## src/rtl/plru_repl_ctrl_pkg.sv

```systemverilog
// Shared types for the pLRU replacement controller: FSM states, default geometry, tree type.
package plru_pkg;

    localparam int unsigned DEF_WAYS     = 4;
    localparam int unsigned DEF_NSETS    = 16;
    localparam int unsigned DEF_BITS_WAY = $clog2(DEF_WAYS);
    localparam int unsigned DEF_BITS_SET = $clog2(DEF_NSETS);

    typedef logic [DEF_WAYS-2:0] tree_t;

    typedef enum logic [2:0] {
        ST_IDLE,
        ST_ISSUE,
        ST_WAIT,
        ST_WRBK,
        ST_FLUSH
    } state_e;

endpackage

```

## src/rtl/plru_repl_ctrl_if.sv

```systemverilog
// Request/response channel between the cache tag stage (master) and the replacement controller (slave).
interface plru_repl_ctrl_if #(
    parameter int unsigned WAYS  = 4,
    parameter int unsigned NSETS = 16
);
    localparam int unsigned BITS_WAY = $clog2(WAYS);
    localparam int unsigned BITS_SET = $clog2(NSETS);

    logic                req_valid;
    logic                req_ready;
    logic [BITS_SET-1:0] req_set;
    logic                req_is_hit;
    logic [BITS_WAY-1:0] req_way;
    logic                rsp_valid;
    logic                rsp_is_miss;
    logic [BITS_WAY-1:0] rsp_victim;

    modport master (
        output req_valid, req_set, req_is_hit, req_way,
        input  req_ready, rsp_valid, rsp_is_miss, rsp_victim
    );

    modport slave (
        input  req_valid, req_set, req_is_hit, req_way,
        output req_ready, rsp_valid, rsp_is_miss, rsp_victim
    );

endinterface

```

## src/rtl/plru_repl_ctrl_tree_ram.sv

```systemverilog
// Per-set pLRU tree storage: NSETS x TW flops, combinational read, synchronous write, async clear.
module plru_tree_ram #(
    parameter int unsigned NSETS = 16,
    parameter int unsigned TW    = 3,
    parameter int unsigned AW    = $clog2(NSETS)
) (
    input  logic          clk,
    input  logic          rst,
    input  logic [AW-1:0] rd_addr_i,
    output logic [TW-1:0] rd_data_c,
    input  logic          wr_en_i,
    input  logic [AW-1:0] wr_addr_i,
    input  logic [TW-1:0] wr_data_i
);

    logic [TW-1:0] mem_q [NSETS];

    assign rd_data_c = mem_q[rd_addr_i];

    always_ff @(posedge clk or negedge rst) begin
        if (!rst) begin
            for (int i = 0; i < int'(NSETS); i++) begin
                mem_q[i] <= '0;
            end
        end else if (wr_en_i) begin
            mem_q[wr_addr_i] <= wr_data_i;
        end
    end

endmodule

```

## src/rtl/plru_repl_ctrl.sv

```systemverilog
// Serialises hit-update / miss-victim requests onto one external pLRU engine and writes trees back.
// Optional PLRU_FLUSH_EN adds flush_req, which clears every set's tree one set per cycle.
module plru_repl_ctrl
    import plru_pkg::*;
#(
    parameter int unsigned WAYS  = DEF_WAYS,
    parameter int unsigned NSETS = DEF_NSETS,
    localparam int unsigned BITS_WAY = $clog2(WAYS),
    localparam int unsigned BITS_SET = $clog2(NSETS)
) (
    input  logic                clk,
    input  logic                rst,
    plru_repl_ctrl_if.slave     bus,
    output logic [BITS_WAY-1:0] eng_line_num,
    output logic [WAYS-2:0]     eng_btree_in,
    output logic [BITS_WAY:0]   eng_lines,
    output logic                eng_hit,
    output logic                eng_miss,
    input  logic [WAYS-2:0]     eng_btree_out,
    input  logic                eng_btree_valid,
    input  logic [BITS_WAY-1:0] eng_index,
    input  logic                eng_busy
`ifdef PLRU_FLUSH_EN
    ,
    input  logic                flush_req
`endif
);

    state_e              state_q;
    logic [BITS_SET-1:0] set_q;
    logic                is_hit_q;
    logic [BITS_WAY-1:0] way_q;
    logic [WAYS-2:0]     tree_q;
    logic                req_ready_q;
    logic                rsp_valid_q;
    logic                rsp_is_miss_q;
    logic [BITS_WAY-1:0] rsp_victim_q;
    logic                eng_hit_q;
    logic                eng_miss_q;
    logic [BITS_WAY-1:0] eng_line_num_q;
    logic [WAYS-2:0]     eng_btree_in_q;

    logic [WAYS-2:0]     rd_tree_c;
    logic                wr_en_c;
    logic [BITS_SET-1:0] wr_addr_c;
    logic [WAYS-2:0]     wr_data_c;

`ifdef PLRU_FLUSH_EN
    logic [BITS_SET-1:0] flush_cnt_q;

    // Flush sweeps share the single write port with the WRBK write-back.
    assign wr_en_c   = (state_q == ST_WRBK) || (state_q == ST_FLUSH);
    assign wr_addr_c = (state_q == ST_FLUSH) ? flush_cnt_q : set_q;
    assign wr_data_c = (state_q == ST_FLUSH) ? '0 : tree_q;
`else
    assign wr_en_c   = (state_q == ST_WRBK);
    assign wr_addr_c = set_q;
    assign wr_data_c = tree_q;
`endif

    plru_tree_ram #(
        .NSETS (NSETS),
        .TW    (WAYS - 1),
        .AW    (BITS_SET)
    ) u_ram (
        .clk       (clk),
        .rst       (rst),
        .rd_addr_i (set_q),
        .rd_data_c (rd_tree_c),
        .wr_en_i   (wr_en_c),
        .wr_addr_i (wr_addr_c),
        .wr_data_i (wr_data_c)
    );

    // Controller FSM; every output is a register updated alongside the state.
    always_ff @(posedge clk or negedge rst) begin
        if (!rst) begin
            state_q        <= ST_IDLE;
            set_q          <= '0;
            is_hit_q       <= 1'b0;
            way_q          <= '0;
            tree_q         <= '0;
            req_ready_q    <= 1'b1;
            rsp_valid_q    <= 1'b0;
            rsp_is_miss_q  <= 1'b0;
            rsp_victim_q   <= '0;
            eng_hit_q      <= 1'b0;
            eng_miss_q     <= 1'b0;
            eng_line_num_q <= '0;
            eng_btree_in_q <= '0;
`ifdef PLRU_FLUSH_EN
            flush_cnt_q    <= '0;
`endif
        end else begin
            eng_hit_q   <= 1'b0;
            eng_miss_q  <= 1'b0;
            rsp_valid_q <= 1'b0;
            case (state_q)
                ST_IDLE: begin
`ifdef PLRU_FLUSH_EN
                    if (flush_req) begin
                        state_q     <= ST_FLUSH;
                        req_ready_q <= 1'b0;
                        flush_cnt_q <= '0;
                    end else
`endif
                    if (bus.req_valid) begin
                        state_q     <= ST_ISSUE;
                        req_ready_q <= 1'b0;
                        set_q       <= bus.req_set;
                        is_hit_q    <= bus.req_is_hit;
                        way_q       <= bus.req_way;
                    end
                end
                ST_ISSUE: begin
                    // A stale result still on the bus would be mistaken for ours in WAIT.
                    if (!eng_busy && !eng_btree_valid) begin
                        eng_hit_q      <= is_hit_q;
                        eng_miss_q     <= !is_hit_q;
                        eng_btree_in_q <= rd_tree_c;
                        eng_line_num_q <= way_q;
                        state_q        <= ST_WAIT;
                    end
                end
                ST_WAIT: begin
                    if (eng_btree_valid) begin
                        tree_q        <= eng_btree_out;
                        rsp_valid_q   <= 1'b1;
                        rsp_is_miss_q <= !is_hit_q;
                        if (!is_hit_q) begin
                            rsp_victim_q <= eng_index;
                        end
                        state_q       <= ST_WRBK;
                    end
                end
                ST_WRBK: begin
                    state_q     <= ST_IDLE;
                    req_ready_q <= 1'b1;
                end
`ifdef PLRU_FLUSH_EN
                ST_FLUSH: begin
                    flush_cnt_q <= flush_cnt_q + BITS_SET'(1);
                    if (flush_cnt_q == BITS_SET'(NSETS - 1)) begin
                        state_q     <= ST_IDLE;
                        req_ready_q <= 1'b1;
                    end
                end
`endif
                default: begin
                    state_q     <= ST_IDLE;
                    req_ready_q <= 1'b1;
                end
            endcase
        end
    end

    assign bus.req_ready   = req_ready_q;
    assign bus.rsp_valid   = rsp_valid_q;
    assign bus.rsp_is_miss = rsp_is_miss_q;
    assign bus.rsp_victim  = rsp_victim_q;
    assign eng_hit         = eng_hit_q;
    assign eng_miss        = eng_miss_q;
    assign eng_line_num    = eng_line_num_q;
    assign eng_btree_in    = eng_btree_in_q;
    assign eng_lines       = (BITS_WAY + 1)'(WAYS);

endmodule
```

## src/flat_wrapper.sv

```systemverilog
// flat-port wrapper written by rule: the top's interface ports become plain ports
module plru_repl_ctrl_flat import plru_pkg::*;
#(
    parameter int unsigned WAYS  = DEF_WAYS,
    parameter int unsigned NSETS = DEF_NSETS,
    localparam int unsigned BITS_WAY = $clog2(WAYS),
    localparam int unsigned BITS_SET = $clog2(NSETS)
)
  (clk, rst, eng_line_num, eng_btree_in, eng_lines, eng_hit, eng_miss, eng_btree_out, eng_btree_valid, eng_index, eng_busy, bus_req_valid, bus_req_set, bus_req_is_hit, bus_req_way, bus_req_ready, bus_rsp_valid, bus_rsp_is_miss, bus_rsp_victim);
  plru_repl_ctrl_if #(.WAYS(WAYS), .NSETS(NSETS)) bus_i ();
  input  logic clk;
  input  logic rst;
  output logic [BITS_WAY-1:0] eng_line_num;
  output logic [WAYS-2:0] eng_btree_in;
  output logic [BITS_WAY:0] eng_lines;
  output logic eng_hit;
  output logic eng_miss;
  input  logic [WAYS-2:0] eng_btree_out;
  input  logic eng_btree_valid;
  input  logic [BITS_WAY-1:0] eng_index;
  input  logic eng_busy;
  input wire logic [$bits(bus_i.req_valid)-1:0] bus_req_valid;
  input wire logic [$bits(bus_i.req_set)-1:0] bus_req_set;
  input wire logic [$bits(bus_i.req_is_hit)-1:0] bus_req_is_hit;
  input wire logic [$bits(bus_i.req_way)-1:0] bus_req_way;
  output wire logic [$bits(bus_i.req_ready)-1:0] bus_req_ready;
  output wire logic [$bits(bus_i.rsp_valid)-1:0] bus_rsp_valid;
  output wire logic [$bits(bus_i.rsp_is_miss)-1:0] bus_rsp_is_miss;
  output wire logic [$bits(bus_i.rsp_victim)-1:0] bus_rsp_victim;
  assign bus_i.req_valid = bus_req_valid;
  assign bus_i.req_set = bus_req_set;
  assign bus_i.req_is_hit = bus_req_is_hit;
  assign bus_i.req_way = bus_req_way;
  assign bus_req_ready = bus_i.req_ready;
  assign bus_rsp_valid = bus_i.rsp_valid;
  assign bus_rsp_is_miss = bus_i.rsp_is_miss;
  assign bus_rsp_victim = bus_i.rsp_victim;
  plru_repl_ctrl #(.WAYS(WAYS), .NSETS(NSETS)) u_core (.clk(clk), .rst(rst), .bus(bus_i), .eng_line_num(eng_line_num), .eng_btree_in(eng_btree_in), .eng_lines(eng_lines), .eng_hit(eng_hit), .eng_miss(eng_miss), .eng_btree_out(eng_btree_out), .eng_btree_valid(eng_btree_valid), .eng_index(eng_index), .eng_busy(eng_busy));
endmodule
```

## config.mk

```make
export PLATFORM = asap7
export DESIGN_NAME = plru_repl_ctrl_flat
export DESIGN_NICKNAME = d
export VERILOG_FILES = /design/src/rtl/plru_repl_ctrl_pkg.sv /design/src/rtl/plru_repl_ctrl_if.sv /design/src/rtl/plru_repl_ctrl_tree_ram.sv /design/src/rtl/plru_repl_ctrl.sv /design/src/flat_wrapper.sv
export SDC_FILE = /design/constraint.sdc
export NUM_CORES = 1
export LEC_CHECK = 0
export BUFFER_PORTS_ARGS = -buffer_cell BUFx2_ASAP7_75t_R
export CORE_ASPECT_RATIO = 2
export CORE_MARGIN = 1
export CORE_UTILIZATION = 54
export CORNER = BC
export DETAILED_ROUTE_END_ITERATION = 10
export GPL_ROUTABILITY_DRIVEN = 1
export GPL_TIMING_DRIVEN = 0
export HOLD_SLACK_MARGIN = 6.0
export PLACE_DENSITY = 0.87
export SLEW_MARGIN = 20
export SYNTH_ARGS = -nofsm -noshare
export SYNTH_HDL_FRONTEND = slang
export SYNTH_HIERARCHICAL = 1
export SYNTH_MINIMUM_KEEP_SIZE = 0
export SYNTH_SLANG_ARGS = --single-unit
```

## constraint.sdc

```tcl
# times in ps, capacitances in fF
create_clock -name clk -period 172 [get_ports clk]
set_input_delay 0 -clock clk [delete_from_list [all_inputs] [get_ports clk]]
set_output_delay 0 -clock clk [all_outputs]
set_load 2 [all_outputs]
```

==> flow_metrics.py, run 1 <==
metrics = {
    "floorplanning": {
        "core-area_um2": 100,
        "die-area_um2": 150,
        "die_h_um": 16.4,
        "rows": 52,
        "io_pins": 32,
        "fp.dieW_um": 9.19,
        "start_util_pct": 55.8,
    },
    "setup_path": {
        "r2r-end": "u_core/eng_btree_in[0]$_DFFE_PN0P_",
        "crit_required_ps": 206,
        "reg2reg_slack_ps": -39,
        "worstSetupPathType": "reg -> reg",
        "cp-startpoint": "u_core/set_q[1]$_DFFE_PN0P_",
        "reg2reg_depth": 8,
        "worstPathArrival_ps": 245,
        "cp-end-kind": "flip-flop",
        "worst_setup_path_start_kind": "flip-flop",
        "r2r_start": "u_core/set_q[1]$_DFFE_PN0P_",
        "cp_max_fo": 10,
    },
    "global_routing": {
        "track_usage_pct": 11.3,
        "grt_max_degree": 73,
        "grt_first_pass_wirelength_um": 2100,
        "grt_pass1_vias": 4211,
        "grt_overflow": 0,
    },
    "synthesis": {
        "ys_ff_latch": 72,
        "synthCells": 385,
        "synth_compound_area_share_pct": 18.7,
        "synthXorXnorAreaFrac_pct": 0,
        "syn_area_per_cell_um2": 0.145,
        "synth-simple-area-share_pct": 21.9,
        "synth_comb_area_leader": "simple AND/OR/NAND/NOR gates",
        "syn-cell-area_um2": 55.8,
        "ys_types": 30,
        "ys_seq_area_share_pct": 48.9,
        "synthAdderAreaFrac_pct": 0,
        "ys_warn_count": 34,
    },
    "detailed_routing": {
        "postRouteWirelength_um": 1490,
        "dr.pass1.iters": 4,
        "drc": 0,
        "route.m3.wl_um": 859,
        "route.m4.wl_um": 147,
        "vias_per_cell": 6.68,
        "drtIter0Drc": 83,
        "vias": 4583,
        "wl_per_cell_um": 2.17,
        "antenna_left": 0,
        "drt-m2-wl_um": 379,
    },
    "timing": {
        "rsz0062_at_grt": "yes",
        "finalSetupViolations": 51,
        "layout_setup_ws_ps": -38.8,
        "post-route-period-util_pct": 123,
        "tns_ps": -1159,
        "holdWs_ps": 8.07,
        "finalHoldViolations": 0,
        "fin_skew_ps": 2.82,
        "tightest_slew_ps": 54.7,
        "finalCriticalPeriod_ps": 211,
        "drv_slew": 0,
        "max-slew-margin-rel_pct": 82.9,
        "fmax_mhz": 4740,
    },
    "cts": {
        "numCtsBuffers": 9,
        "clkSinkCount": 72,
        "root_buffer": "BUFx4",
        "htreeDepth": 3,
        "ctsLongestPathBuffers": 2,
        "cts_tree": "built",
        "clk_latency_ps": 47,
        "path_clk_slew_ps": 18,
    },
    "outcome": {
        "violations": "setup timing",
        "outcome": "finished with violations",
    },
    "layout": {
        "nets": 595,
        "multi_input_area_um2": 22.9,
        "regArea_um2": 27.3,
        "final_common_cell": "BUFx2",
        "antenna_cells": 0,
        "finish.utilization_pct": 73.3,
        "syn_to_final_growth_pct": 31.5,
        "drive_above_1_share_pct": 43.3,
        "filler_cell_count": 357,
        "mostFrequentLayoutCells": "BUFx2, TIEHIx1, DFFASRHQNx1",
    },
    "place": {
        "place.gp.congestion": 0.566,
        "hpwl_um": 846,
        "io_buffer_count": 27,
    },
    "flow_run": {
        "maxCapViolations": 0,
    },
    "power": {
        "ir_worst_vdd_mv": 10.3,
        "power.density_mw_per_mm2": 48400,
        "power.leakage_uw": 0.0374,
    },
    "min_path": {
        "hold_path_class": "in -> async",
    },
}
[final cells by class]
cell class,count,share of cell area [%]
buffer,28,4.55
clock buffer,11,1.67
clock inverter,4,0.477
inverter,55,3.60
multi-input combinational,226,31.3
sequential,72,37.2
tap,104,4.13
tie,75,4.47
timing repair buffer,111,12.6
[cell usage after synthesis, drive strengths merged]
| master | n | area share (%) |
|---|---|---|
| OR5 | 6 | 1.3 |
| OA33 | 6 | 1.6 |
| OA211 | 25 | 5.2 |
| OA21 | 37 | 6.8 |
| NAND2 | 65 | 10 |
| BUF | 29 | 5.7 |
| AOI21 | 2 | 0.42 |
| AND3 | 6 | 1.8 |
| OAI21 | 2 | 0.42 |
| OR4 | 7 | 1.3 |
| OR3 | 3 | 0.47 |
| TIELO | 1 | 0.078 |
| AND4 | 9 | 1.6 |
| AND2 | 3 | 0.78 |
| AO21 | 27 | 4.3 |
| AND5 | 2 | 0.42 |
| OR2 | 2 | 0.31 |
| NOR2 | 24 | 3.8 |
| DFFASRHQN | 72 | 49 |
| TIEHI | 2 | 0.16 |
| INV | 55 | 4.5 |
[kinds of logic after synthesis]
logic type,after synthesis
buf+inv,84
simple gates,127
other cells,3
flops,72
compound gates,99
[flip-flops by register name, indices dropped and copies added (netlist names)]
register	flops
u_core/is_hit_q	1
u_core/bus.req_ready	1
u_core/bus.rsp_is_miss	1
u_core/eng_btree_in	3
u_core/u_ram/mem_q	48
u_core/eng_miss	1
u_core/bus.rsp_victim	2
u_core/eng_hit	1
u_core/eng_line_num	2
u_core/bus.rsp_valid	1
u_core/tree_q	3
u_core/state_q	2
u_core/way_q	2
u_core/set_q	4
[per-layer routing]
layer | share of wire, % | GRT usage [%] | vias to the layer above
M3 | 58 | 28.2 | 452
M6 | 0 | 0 | 0
M2 | 26 | 19.5 | 2471
M5 | 6.7 | 5.14 | 0
M4 | 9.9 | 1.63 | 72
M7 | 0 | 0 | -
M1 | - | - | 1588
[critical path, stage by stage, from the launching register on]
cell	delay (ps)
DFFASRHQNx1	49
INVx2	19
BUFx12f	19
BUFx12f	15
OA211x2	21
OA33x2	20
AND2x4	14
AND4x1	21
AO21x1	13
[worst max-delay path by stage]
stage / end / slack, ps
2_1_floorplan: u_core/eng_btree_in[2]$_DFFE_PN0P_ / -18
3_3_place_gp: u_core/eng_btree_in[0]$_DFFE_PN0P_ / -29
3_5_place_dp: u_core/eng_btree_in[0]$_DFFE_PN0P_ / -30
4_1_cts: u_core/eng_btree_in[0]$_DFFE_PN0P_ / -28
5_1_grt: u_core/eng_btree_in[0]$_DFFE_PN0P_ / -41
6_report: u_core/eng_btree_in[0]$_DFFE_PN0P_ / -39
[repair_timing]
| item | 4_1_cts | 5_1_grt |
|---|---|---|
| setup buffers | 15 | 7 |
| resized for setup | 6 | 9 |
| setup endpoints to repair | 51 | 52 |
| endpoints found under the hold margin | 48 | 39 |
| gates cloned | 0 | 1 |
| hold buffers | 55 | 4 |
| pin swaps | 8 | 17 |
[per-stage QoR]
step,setup slack (ps),cell area [µm²],power [µW],instances
2_1_floorplan,-18.0,59.4,2610,457
3_3_place_gp,-28.8,64.4,2830,588
3_5_place_dp,-30.3,64.4,2860,588
4_1_cts,-28.1,71.5,3410,672
5_1_grt,-41.0,73.4,3610,686
6_report,-38.8,73.4,3550,686
[power breakdown]
| group | internal [µW] | switching [µW] |
|---|---|---|
| logic | 1010 | 934 |
| clock network | 186 | 238 |
| registers | 960 | 224 |
| total | 2160 | 1400 |
Note: power is estimated with default switching activity, not from simulation.
==> run 2, diff against run 1 <==
CORE_UTILIZATION = 60   (was 54)
PLACE_DENSITY = 0.91   (was 0.87)
clock period = 224 ps   (was 172 ps; I/O delays follow)
==> run 2 against run 1 <==
  * The run now ends clean
  * Critical path depth unchanged
  * Hold slack worse by 0.36 ps
  * Maximum frequency down 3.3%
  * Cell area down 4.7%
  * First-iteration DRC count up 64%
  * Critical path type unchanged
  * Largest power group unchanged
==> flow_metrics.py, run 2 (synthesis gave the netlist of run 1 again) <==
metrics = {
    "timing": {
        "fin_skew_ps": 4.23,
        "finalCriticalPeriod_ps": 218,
        "tns_ps": 0,
        "post-route-period-util_pct": 97.3,
        "finalHoldViolations": 0,
        "finalSetupViolations": 0,
        "fmax_mhz": 4590,
        "max-slew-margin-rel_pct": 27.0,
        "rsz0062_at_grt": "no",
        "drv_slew": 0,
        "tightest_slew_ps": 234,
    },
    "power": {
        "power.leakage_uw": 0.0334,
        "switching_share_pct": 38.6,
        "combinationalPowerShare_pct": 51.7,
        "p_sw_uw": 1020,
        "power.density_mw_per_mm2": 37900,
        "ir_worst_vdd_mv": 9.75,
        "cell_internal_pwr_uw": 1630,
        "pwr-share-seq_pct": 34.4,
        "clkPwrFrac_pct": 13.9,
    },
    "min_path": {
        "hold_path_class": "in -> reg",
        "hold_path.startpoint": "bus_req_set[0]",
        "hold_depth": 7,
        "hold_end": "u_core/set_q[0]$_DFFE_PN0P_",
    },
    "detailed_routing": {
        "wl_per_cell_um": 2.06,
        "vias_per_cell": 6.68,
        "postRouteWirelength_um": 1350,
        "drtIter0Drc": 136,
        "antenna_left": 0,
        "dr.pass1.iters": 4,
        "drc": 0,
        "vias": 4385,
    },
    "setup_path": {
        "cp-end-kind": "flip-flop",
        "worstPathArrival_ps": 254,
        "worst_setup_path_start_kind": "flip-flop",
        "r2r_start": "u_core/set_q[1]$_DFFE_PN0P_",
        "reg2reg_depth": 8,
        "crit_required_ps": 260,
        "reg2reg_slack_ps": 6,
        "r2r-end": "u_core/eng_btree_in[2]$_DFFE_PN0P_",
        "worstSetupPathType": "reg -> reg",
        "cp_max_fo": 10,
        "cp-startpoint": "u_core/set_q[1]$_DFFE_PN0P_",
    },
    "layout": {
        "filler_cell_count": 337,
        "mostFrequentLayoutCells": "BUFx2, TIEHIx1, DFFASRHQNx1",
        "reg_top3": "u_core/u_ram/mem_q: 48 flops, u_core/set_q: 4 flops",
        "regArea_um2": 27.3,
        "top_register": "u_core/u_ram/mem_q",
        "largest_reg_flops": 48,
        "syn_to_final_growth_pct": 25.2,
        "finish.utilization_pct": 76.7,
        "nets": 568,
        "antenna_cells": 0,
        "multi_input_area_um2": 22.7,
        "final_common_cell": "BUFx2",
        "drive_above_1_share_pct": 38.8,
    },
    "place": {
        "io_buffer_count": 27,
        "hpwl_um": 751,
        "place.gp.congestion": 0.565,
    },
    "cts": {
        "htreeDepth": 3,
        "clkSinkCount": 72,
        "root_buffer": "BUFx4",
        "ctsLongestPathBuffers": 2,
        "path_clk_slew_ps": 19,
        "clk_latency_ps": 49,
        "numCtsBuffers": 9,
        "cts_tree": "built",
    },
    "floorplanning": {
        "die_h_um": 15.6,
        "start_util_pct": 61.2,
        "fp.dieW_um": 8.82,
        "die-area_um2": 138,
        "io_pins": 32,
        "core-area_um2": 91.1,
        "rows": 50,
    },
    "outcome": {
        "outcome": "finished clean",
    },
    "global_routing": {
        "grt_pass1_vias": 3963,
        "grt_first_pass_wirelength_um": 2090,
        "track_usage_pct": 12.4,
        "grt_overflow": 0,
        "grt_max_degree": 73,
    },
    "flow_run": {
        "maxCapViolations": 0,
    },
}
-- run 2: cell count changes in the layout (fill, tap and decap cells not counted), sizes merged --
cell  previous run  this run
INV             59        58
BUF            150       125
-- run 2: worst max-delay path by stage --
stage / endpoint / slack (ps) / cells after the start
floorplan: u_core/u_ram/mem_q[45]$_DFFE_PN0P_ / 26 / 7
global placement: u_core/eng_btree_in[2]$_DFFE_PN0P_ / 12 / 8
detailed placement: u_core/eng_btree_in[2]$_DFFE_PN0P_ / 9 / 8
CTS: u_core/eng_btree_in[2]$_DFFE_PN0P_ / 5 / 8
global route: u_core/u_ram/mem_q[35]$_DFFE_PN0P_ / 6 / 7
finish: u_core/eng_btree_in[2]$_DFFE_PN0P_ / 6 / 8
-- run 2: worst max-delay path, cell delays in order, from the launching register on --
cell and delay (ps):
DFFASRHQNx1 52, INVx2 19, BUFx12f 19, BUFx6f 16, OA211x2 21, OA33x2 21, AND2x4 14, AND4x1 23
AO21x1 15
-- run 2: metrics by stage --
step,instances,worst slack (ps),power [µW],hold slack (ps),area (µm²)
floorplan,457,25.8,1980,-25.8,58.9
global placement,584,11.7,2140,14.8,63.8
detailed placement,584,9.06,2160,15.0,63.8
CTS,656,5.29,2580,6.18,69.8
global route,656,5.91,2710,7.65,69.9
finish,656,5.99,2650,7.71,69.9
-- run 2: timing repair --
item                                    4_1_cts  5_1_grt
endpoints found under the setup margin        0        6
resized for setup                             0        2
hold endpoints to repair                     38        0
hold buffers                                 56        0
setup buffers                                 0        0
-- run 2: power by group through the flow --
| stage | Combinational, µW | Sequential [µW] | Clock (µW) |
|---|---|---|---|
| final | 1370 | 912 | 369 |
| after CTS | 1320 | 899 | 363 |
| after detailed placement | 1250 | 910 | 0 |
| after global routing | 1400 | 922 | 383 |
| after floorplan | 1090 | 887 | 0 |
| after global placement | 1240 | 906 | 0 |
-- run 2: routing by layer --
| metal | track usage [%] | wire length (µm) | vias up |
|---|---|---|---|
| M7 | 0 | 0 | - |
| M6 | 0 | 0 | 0 |
| M5 | 4.86 | 59 | 2 |
| M4 | 2.14 | 139 | 63 |
| M3 | 29.6 | 795 | 412 |
| M2 | 23.1 | 358 | 2373 |
| M1 | - | - | 1535 |
-- run 2: cell type report --
| type | instances | area share, % |
|---|---|---|
| Clock inverter | 3 | 0.376 |
| Buffer | 29 | 4.59 |
| Clock buffer | 13 | 2.34 |
| Sequential cell | 72 | 39.1 |
| Tap cell | 100 | 4.17 |
| Inverter | 55 | 3.63 |
| Timing Repair Buffer | 83 | 8.66 |
| Multi-Input combinational cell | 226 | 32.5 |
| Tie cell | 75 | 4.69 |
